$ cat config.mk
export PLATFORM = ihp-sg13g2
export DESIGN_NAME = contador_primos_pares
export DESIGN_NICKNAME = d
export VERILOG_FILES = /design/src/rtl/contador_primos_pares.sv
export SDC_FILE = /design/constraint.sdc
export NUM_CORES = 1
export LEC_CHECK = 0
export BUFFER_PORTS_ARGS = -buffer_cell sg13g2_buf_4
export CAP_MARGIN = 15
export CORE_AREA = 18 18 146 118
export CTS_CLUSTER_DIAMETER = 120
export DETAILED_ROUTE_END_ITERATION = 7
export DIE_AREA = 0 0 164 136
export SYNTH_ARGS = -nofsm -noshare
export SYNTH_HDL_FRONTEND = slang
export SYNTH_SLANG_ARGS = --single-unit
$ cat constraint.sdc
create_clock -name CLK -period 2.6 [get_ports CLK]
set_clock_uncertainty 0.15 [all_clocks]
set_input_delay 0.39 -clock CLK [delete_from_list [all_inputs] [get_ports CLK]]
set_output_delay 0.39 -clock CLK [all_outputs]
set_load 0.01 [all_outputs]
$ cat src/rtl/contador_primos_pares.sv
// Window statistics stage behind the PRIMOS_PARES classifier.
// Ports: CLK, RST_N, START, SAMPLE, D..A, PRIMOS, PARES in; CNT_*, ULT_PRIMO, BUSY, DONE out.
module contador_primos_pares #(
  parameter int WINDOW = 16,
  parameter int CW     = 5
) (
  input  logic          CLK,
  input  logic          RST_N,
  input  logic          START,
  input  logic          SAMPLE,
  input  logic          D,
  input  logic          C,
  input  logic          B,
  input  logic          A,
  input  logic          PRIMOS,
  input  logic          PARES,
  output logic [CW-1:0] CNT_PRIMOS,
  output logic [CW-1:0] CNT_PARES,
  output logic [CW-1:0] CNT_AMBOS,
  output logic [3:0]    ULT_PRIMO,
  output logic          BUSY,
  output logic          DONE
);

  typedef enum logic [1:0] {
    IDLE = 2'd0,
    RUN  = 2'd1,
    FIN  = 2'd2
  } state_t;

  state_t st, st_nx;

  logic          clr;
  logic          acc;
  logic          last;
  logic [3:0]    code;

  logic [CW-1:0] n_q, pri_q, par_q, amb_q;
  logic [3:0]    ult_q;
  logic [CW-1:0] n_nx, pri_nx, par_nx, amb_nx;
  logic [3:0]    ult_nx;

  assign code   = {D, C, B, A};
  assign n_nx   = n_q + CW'(1);
  assign pri_nx = pri_q + CW'(PRIMOS);
  assign par_nx = par_q + CW'(PARES);
  assign amb_nx = amb_q + CW'(PRIMOS & PARES);
  assign ult_nx = PRIMOS ? code : ult_q;
  assign last   = (n_nx == CW'(WINDOW));

  always_comb begin
    st_nx = st;
    clr   = 1'b0;
    acc   = 1'b0;
    unique case (st)
      IDLE: begin
        if (START) begin
          clr   = 1'b1;
          st_nx = RUN;
        end
      end
      RUN: begin
        if (START) begin
          clr = 1'b1;
        end else if (SAMPLE) begin
          acc = 1'b1;
          if (last) st_nx = FIN;
        end
      end
      FIN: begin
        if (START) begin
          clr   = 1'b1;
          st_nx = RUN;
        end else begin
          st_nx = IDLE;
        end
      end
      default: st_nx = IDLE;
    endcase
  end

  always_ff @(posedge CLK or negedge RST_N) begin
    if (!RST_N) begin
      st   <= IDLE;
      BUSY <= 1'b0;
      DONE <= 1'b0;
    end else begin
      st   <= st_nx;
      BUSY <= (st_nx == RUN);
      DONE <= (st_nx == FIN);
    end
  end

  always_ff @(posedge CLK or negedge RST_N) begin
    if (!RST_N) begin
      n_q   <= '0;
      pri_q <= '0;
      par_q <= '0;
      amb_q <= '0;
      ult_q <= '0;
    end else if (clr) begin
      n_q   <= '0;
      pri_q <= '0;
      par_q <= '0;
      amb_q <= '0;
      ult_q <= '0;
    end else if (acc) begin
      n_q   <= n_nx;
      pri_q <= pri_nx;
      par_q <= par_nx;
      amb_q <= amb_nx;
      ult_q <= ult_nx;
    end
  end

  // Results take the working values including the closing sample.
  always_ff @(posedge CLK or negedge RST_N) begin
    if (!RST_N) begin
      CNT_PRIMOS <= '0;
      CNT_PARES  <= '0;
      CNT_AMBOS  <= '0;
      ULT_PRIMO  <= '0;
    end else if (acc && last) begin
      CNT_PRIMOS <= pri_nx;
      CNT_PARES  <= par_nx;
      CNT_AMBOS  <= amb_nx;
      ULT_PRIMO  <= ult_nx;
    end
  end

endmodule

==> summary.txt, run 1 <==
Worst setup path
  – CP peak stage delay: 0.31 ns
  – Critical path cell sequence: nand4_1, nor4_2, buf_1, buf_1, nor2_1, a21oi_2
  – Worst R2R Path Depth: 6
  – Reg2Reg Setup Slack: 0.93 ns
  – Slowest CP cell: nor4_2
  – Most used cell along the critical path: buf_1
  – CP Launch Type: flip-flop
  – Critical Path AT: between 1.5 and 2 ns
  – Worst reg2reg endpoint: CNT_AMBOS[1]
  – Crit path capture type: flip-flop
  – CP Class: reg -> reg
  – Worst r2r src: n_q[0]
  – Worst endpoint required time: roughly 2.6 ns
  – CP Max Fanout: 8

Drt
  – Via density: between 6 and 7
  – Metal4 WL post-DR: about 23 um
  – 1st-pass router iterations: 4
  – Routed len/inst: between 20 and 25 um
  – DR iter-0 viols: slightly above 60
  – Final wirelength: between 6 and 7 mm
  – ANT nets after route: 0
  – Metal3 wire length: 3.218 mm
  – Post-route DRC: 0
  – Metal2 WL: approximately 3.4 mm
  – Via count: approximately 1600

Clocking
  – Setup bufs post-CTS: 0
  – Post-CTS Resized: 0
  – Cts hold-fix bufs: 0
  – CTS tree: done
  – CTS H-tree lvls: 3
  – Deepest clock path buffer count: 2
  – Clk root buf: buf_4
  – Worst skew pair latency: approximately 0.23 ns
  – Clock Sinks: 45
  – Clock transition at path regs: about 0.05 ns
  – CTS Buf Count: 9

Final layout
  – Ant. Diodes: 0
  – Share of cells above drive strength 1: 0.2271
  – Nets: ~280
  – Area growth, synth to finish: 13.90%
  – # fillers: ~800
  – Fin area: 4683 sq um

GRT
  – Grt ovf: 0
  – Initial antenna violation count: 0
  – Total track usage: 0.04331
  – First-pass GRT wire length: around 11 mm
  – Largest net degree at the start of global routing: 9
  – Number of global-route vias before repair: ~1800

Die
  – Die Wd: about 160 um
  – Tapcell count: 0
  – Total die area: between 20000 and 25000 sq um
  – Row count: 26
  – Die Y: approximately 140 um
  – Core Area: roughly 13000 sq um
  – Starting Density: 0.3276
  – IO Pins: 31

Placed design
  – Port bufs: 30
  – Post-DP Area: about 4500 sq um
  – Routability cong.: between 0.4 and 0.5
  – Hpwl dp: 5.057 mm

Flow run
  – Maxcap violations: 0

Synthesis
  – Yosys reg bits: 45
  – Distinct cells, synth: 28
  – Sequential area share after synthesis: 0.5362
  – Synthesized net count: approximately 230
  – Post-synth top area cell: dfrbpq_1
  – Syn Area/Cell: ~19 sq um
  – Top post-synthesis cells by area: dfrbpq_1, a21oi_2, a21o_1
  – Yosys warning count: 1
  – Synth Cell Area: slightly above 4000 sq um
  – Synth top area share: 0.5362
  – Post-Synthesis Cells: between 200 and 250

Timing
  – Final TNS setup: 0 ns
  – Final period utilization: 0.6430
  – Slew headroom: 0.8548
  – Final setup viols: 0
  – Worst-Margin Slew: roughly 0.36 ns
  – RSZ-0062 raised after global routing: false
  – Max-fanout violation count: 0
  – Crit path time final: ~1.7 ns
  – Final count of pins violating max slew: 0
  – Fmax: 598.2 MHz
  – Fin. Hold Viols: 0

Pwr
  – Leakage: 0.5142 uW
  – Worst VDD drop: between 1500 and 2000 uV
  – Power per cell area: 292.0 nW/um^2

Hold path
  – WHS Endpoint: ult_q[1]
  – Depth of the worst hold-timing path: 2
  – Worst hold-check path type: reg -> reg
  – Hold wc startpoint: ult_q[1]

Status
  – Status: completed
==> worst max path at each step <==
stage                 from            to  slack [ns]
floorplan            START  CNT_AMBOS[1]        1.19
global placement     START  CNT_AMBOS[1]        0.90
detailed placement   START  CNT_AMBOS[0]        0.86
CTS                 n_q[0]  CNT_AMBOS[0]        0.93
global route        n_q[0]  CNT_AMBOS[0]        0.70
finish              n_q[0]  CNT_AMBOS[1]        0.93
==> Yosys cell counts (all sizes together) <==
library cell  count
a21o             16
a21oi            27
a22oi             1
and2              8
and3              1
and4              2
buf              11
dfrbpq           45
inv               7
mux2              2
nand2            13
nand2b            3
nand3            12
nand3b            1
nand4             3
nor2             20
nor2b             3
nor3             11
nor4              1
o21ai            17
xnor2             5
xor2             13
==> worst max-delay path, delay by kind of cell (launching register included) <==
kind | cells | cell delay (ns)
flops | 1 | 0.23
simple gates | 3 | 0.63
buf+inv | 2 | 0.48
compound gates | 1 | 0.06
==> through the flow <==
stage	hold WS, ns	util	total power (uW)	instances	setup WS, ns
2_1_floorplan	0.1272	-	1040	222	1.192
3_3_place_gp	0.1394	0.3615	1092	261	0.8986
3_5_place_dp	0.1434	0.3615	1094	261	0.8594
4_1_cts	0.1573	0.3732	1377	273	0.9320
5_1_grt	0.1645	0.3732	1416	273	0.7028
6_report	0.1540	0.3732	1367	273	0.9283
==> cell usage in the layout, fill, tap and decap left out <==
cell type / instances
a21o_1: 16
a21oi_1: 8
a21oi_2: 19
a22oi_1: 1
and2_1: 8
and3_1: 1
and4_1: 2
buf_1: 20
buf_4: 39
dfrbpq_1: 45
inv_1: 10
mux2_1: 2
nand2_1: 13
nand2b_1: 1
nand2b_2: 2
nand3_1: 12
nand3b_1: 1
nand4_1: 3
nor2_1: 19
nor2_2: 1
nor2b_1: 3
nor3_1: 11
nor4_2: 1
o21ai_1: 17
xnor2_1: 5
xor2_1: 13
==> final cells by class <==
| cell class | instances | area, sq um | share of cell area |
|---|---|---|---|
| clock buffer | 9 | 130.6 | 0.02790 |
| clock inverter | 3 | 16.33 | 0.003487 |
| inverter | 7 | 38.10 | 0.008136 |
| multi-input combinational | 159 | 1713 | 0.3657 |
| sequential | 45 | 2205 | 0.4707 |
| timing repair buffer | 50 | 580.6 | 0.1240 |
==> state kept, by name, indices dropped and copies added, names as in the netlist <==
register,cells
BUSY,1
CNT_AMBOS,5
CNT_PARES,5
CNT_PRIMOS,5
DONE,1
ULT_PRIMO,4
amb_q,5
n_q,5
par_q,5
pri_q,5
ult_q,4
==> routing by layer <==
metal | global-route usage | up-vias | part of all wire
Metal5 | 0 | - | 0.00045
Metal4 | 0 | 2 | 0.0035
Metal3 | 0.07618 | 10 | 0.49
Metal2 | 0.09958 | 734 | 0.51
Metal1 | - | 899 | -
==> report_power, final <==
group	internal, uW	switching (uW)	total (uW)
Sequential	963	12.4	975
Clock	131	155	287
Combinational	48.1	57.6	106
==> cells by family after synthesis <==
group,synth area share
compound gates,0.1743
simple gates,0.1699
buf+inv,0.04722
mux,0.008826
flops,0.5362
xor+xnor,0.06355
No activity file was read; power rests on OpenSTA's default activity.
==> run 2, diff against run 1 <==
Settings changed: ABC_AREA from default to 1, CORE_AREA 18 18 146 118 to 18 18 140 113, DIE_AREA 0 0 164 136 to 0 0 158 131.
Clock period 2.6 ns to 1.7 ns, I/O delays scaled along.
==> run 2 against run 1 <==
  * Die area shrank 7.2%
  * Count of clock-buffer cells in the layout unchanged
  * Core utilization increased by 2.2 points
  * Worst setup slack worse by 0.51 ns
  * Clock power is 52% higher
  * Synthesized cell count down 6.3%
  * Critical path depth is 1 lower
  * Sequential share of layout area increased by 3.6 points
  * Critical path type unchanged
  * Highest routed layer is now Metal4
==> summary.txt, run 2 <==
Synthesis
  – Sequential area share after synthesis: 0.5950 (was 0.5362)
  – Synth top area share: 0.5950 (was 0.5362)
  – Distinct cells, synth: 22 (was 28)
  – Yosys warning count: 1 (unchanged)
  – Main synth FF type: dfrbpq_1 (unchanged)
  – Post-synth top area cell: dfrbpq_1 (unchanged)
  – Most common cell in the synthesized netlist: nand2_1 (was dfrbpq_1)
  – Top post-synthesis cells by area: dfrbpq_1, nand2_1, mux2_1 (was dfrbpq_1, a21oi_2, a21o_1)
  – Post-Synthesis Cells: 208 (was 222)
  – Synthesized net count: 218 (was 232)
  – Syn Area/Cell: 17.81 sq um (was 18.52 sq um)
  – Most frequent cells after synthesis: nand2_1, dfrbpq_1, inv_1, o21ai_1, mux2_1 (was dfrbpq_1, a21oi_2, nor2_1, o21ai_1, a21o_1)
  – Yosys reg bits: 45 (unchanged)
  – Synth Cell Area: 3705 sq um (was 4111 sq um)

Worst setup path
  – CP Class: reg -> reg (unchanged)
  – Critical Path AT: 1.24 ns (was 1.63 ns)
  – CP Launch Type: flip-flop (unchanged)
  – Most used cell along the critical path: nand3_1 (was buf_1)
  – Slowest CP cell: buf_1 (was nor4_2)
  – Critical path cell sequence: nand3_1, nor2_1, nand3_1, buf_1, mux2_1 (was nand4_1, nor4_2, buf_1, buf_1, nor2_1, a21oi_2)
  – CP peak stage delay: 0.23 ns (was 0.31 ns)
  – Crit path capture type: flip-flop (unchanged)
  – Crit path buf inv count: 1 (was 2)
  – Worst endpoint required time: 1.66 ns (was 2.56 ns)
  – CP top delay family: simple AND/OR/NAND/NOR gates (unchanged)
  – CP Max Fanout: 8 (unchanged)

Drt
  – Routed len/inst: 22.95 um (was 24.23 um)
  – 1st-pass router iterations: 4 (unchanged)
  – Via count: 1432 (was 1645)
  – ANT nets after route: 0 (unchanged)
  – Final wirelength: 5.990 mm (was 6.615 mm)
  – Post-route DRC: 0 (unchanged)
  – Metal4 WL post-DR: 19 um (was 23 um)
  – Via density: 5.487 (was 6.026)
  – DR iter-0 viols: 97 (was 62)
  – Metal2 WL: 3.216 mm (was 3.369 mm)
  – Metal3 wire length: 2.754 mm (was 3.218 mm)

GRT
  – Number of global-route vias before repair: 1548 (was 1773)
  – Total track usage: 0.04274 (was 0.04331)
  – Grt ovf: 0 (unchanged)
  – Initial antenna violation count: 0 (unchanged)
  – Largest net degree at the start of global routing: 9 (unchanged)
  – First-pass GRT wire length: 9.748 mm (was 10.86 mm)

Final layout
  – Most frequent cells in the layout: nand2_1, dfrbpq_1, buf_4 (was dfrbpq_1, buf_4, buf_1)
  – Final Non-Filler Cells: 261 (was 273)
  – Fin area: 4349 sq um (was 4683 sq um)
  – Ant. Diodes: 0 (unchanged)
  – Share of cells above drive strength 1: 0.1762 (was 0.2271)
  – # fillers: 696 (was 797)
  – Most common cell after layout, fill and taps aside: nand2_1 (was dfrbpq_1)
  – Final core utilization: 0.3948 (was 0.3732)
  – Nets: 270 (was 282)
  – Area growth, synth to finish: 17.38% (was 13.90%)

Placed design
  – Hpwl dp: 4.569 mm (was 5.057 mm)
  – Port bufs: 30 (unchanged)
  – Placed insts: 249 (was 261)
  – Setup WS pre-CTS: 0.3186 ns (was 0.8594 ns)
  – Routability cong.: 0.4569 (was 0.4708)
  – Post-DP Area: 4202 sq um (was 4536 sq um)

Pwr
  – Worst VDD drop: 3912 uV (was 1726 uV)
  – Leakage: 0.4355 uW (was 0.5142 uW)
  – Power per cell area: 464.6 nW/um^2 (was 292.0 nW/um^2)

Clocking
  – CTS Buf Count: 9 (unchanged)
  – CTS H-tree lvls: 3 (unchanged)
  – Clock transition at path regs: 0.04 ns (was 0.05 ns)
  – Deepest clock path buffer count: 2 (unchanged)
  – Post-CTS Resized: 0 (unchanged)
  – Cts hold-fix bufs: 0 (unchanged)
  – CTS tree: done (unchanged)
  – Clock Sinks: 45 (unchanged)
  – Setup bufs post-CTS: 0 (unchanged)
  – Worst skew pair latency: 0.23 ns (about the same)
  – Clk root buf: buf_4 (unchanged)

Die
  – Total die area: 20700 sq um (was 22300 sq um)
  – Tapcell count: 0 (unchanged)
  – Row count: 24 (was 26)
  – Die Y: 131 um (was 136 um)
  – Die Wd: 158 um (was 164 um)
  – Starting Density: 0.3363 (was 0.3276)
  – Core Area: 11020 sq um (was 12550 sq um)
  – IO Pins: 31 (unchanged)

Timing
  – Fin. Hold Viols: 0 (unchanged)
  – Final count of pins violating max slew: 0 (unchanged)
  – Slew headroom: 0.9035 (was 0.8548)
  – Crit path time final: 1.278 ns (was 1.672 ns)
  – Fmax: 782.3 MHz (was 598.2 MHz)
  – Final setup viols: 0 (unchanged)
  – Final period utilization: 0.7519 (was 0.6430)
  – Max-fanout violation count: 0 (unchanged)
  – RSZ-0062 raised after global routing: false (unchanged)
  – Final TNS setup: 0 ns (unchanged)
  – Worst-Margin Slew: 0.2419 ns (was 0.3640 ns)
  – Final setup margin: 0.4217 ns (was 0.9283 ns)

Hold path
  – Worst hold-check path type: in -> reg (was reg -> reg)

Flow run
  – Maxcap violations: 0 (unchanged)

Status
  – Status: completed (unchanged)
[run 2: cell count changes in the layout (fill, tap and decap cells not counted), sizes merged, moves of 8 or more]
cell | before | now
a21o | 16 | 0
a21oi | 27 | 7
and2 | 8 | 0
inv | 10 | 33
mux2 | 2 | 15
nand2 | 13 | 48
nor2 | 20 | 9
xor2 | 13 | 3
[run 2: kinds of logic (layout without fill, tap and decap cells)]
kind of cell              Yosys count  after routing  synth area share
and+or+nand+nor                    71             71            0.1513
DFF                                45             45            0.5950
buffers and inverters              36             89           0.06366
AOI/OAI and AO/OA                  30             30           0.07346
muxes                              15             15           0.07346
xor gates and xnor gates           11             11           0.04310
[run 2: worst reg2reg max path, stage by stage, from the launching register on]
cell      delay (ns)
dfrbpq_1        0.20
nand3_1         0.11
nor2_1          0.12
nand3_1         0.16
buf_1           0.23
mux2_1          0.18
[run 2: per-stage QoR]
| stage | power [uW] | hold WS, ns |
|---|---|---|
| 6_report | 2021 | 0.05033 |
| 5_1_grt | 2091 | 0.03369 |
| 4_1_cts | 2033 | 0.03576 |
| 3_5_place_dp | 1604 | 0.1371 |
| 3_3_place_gp | 1599 | 0.1358 |
| 2_1_floorplan | 1553 | 0.1189 |
[run 2: final cells by class]
cell class                 count  area [sq um]  area share
clock buffer                   9         130.6     0.03004
clock inverter                 3         16.33    0.003755
inverter                      30         172.4     0.03963
multi-input combinational    127          1265      0.2908
sequential                    45          2205      0.5069
timing repair buffer          47         560.7      0.1289
[run 2: where the power goes]
group / internal (uW) / switching, uW / total (uW)
sequential: 1470 / 13.7 / 1480
combinational: 36.8 / 64.8 / 102
clock: 200 / 236 / 437
[run 2: worst paths after layout]
path                               start            end  slack [ns]  cells after the start
max                               n_q[0]  CNT_PRIMOS[2]        0.42                      5
min                                START           BUSY        0.05                      3
max reg2reg                       n_q[0]  CNT_PRIMOS[2]        0.42                      5
min reg2reg                CNT_PRIMOS[4]  CNT_PRIMOS[4]        0.15                      2
max in group asynchronous          RST_N   CNT_PARES[3]        0.90                      3
min in group asynchronous          RST_N         n_q[3]        0.09                      1
[run 2: per-layer routing]
layer | vias up | track usage | part of all wire
Metal5 | - | 0 | 0
Metal4 | 0 | 0 | 0.0032
Metal3 | 4 | 0.07055 | 0.46
Metal2 | 626 | 0.1034 | 0.54
Metal1 | 802 | - | -
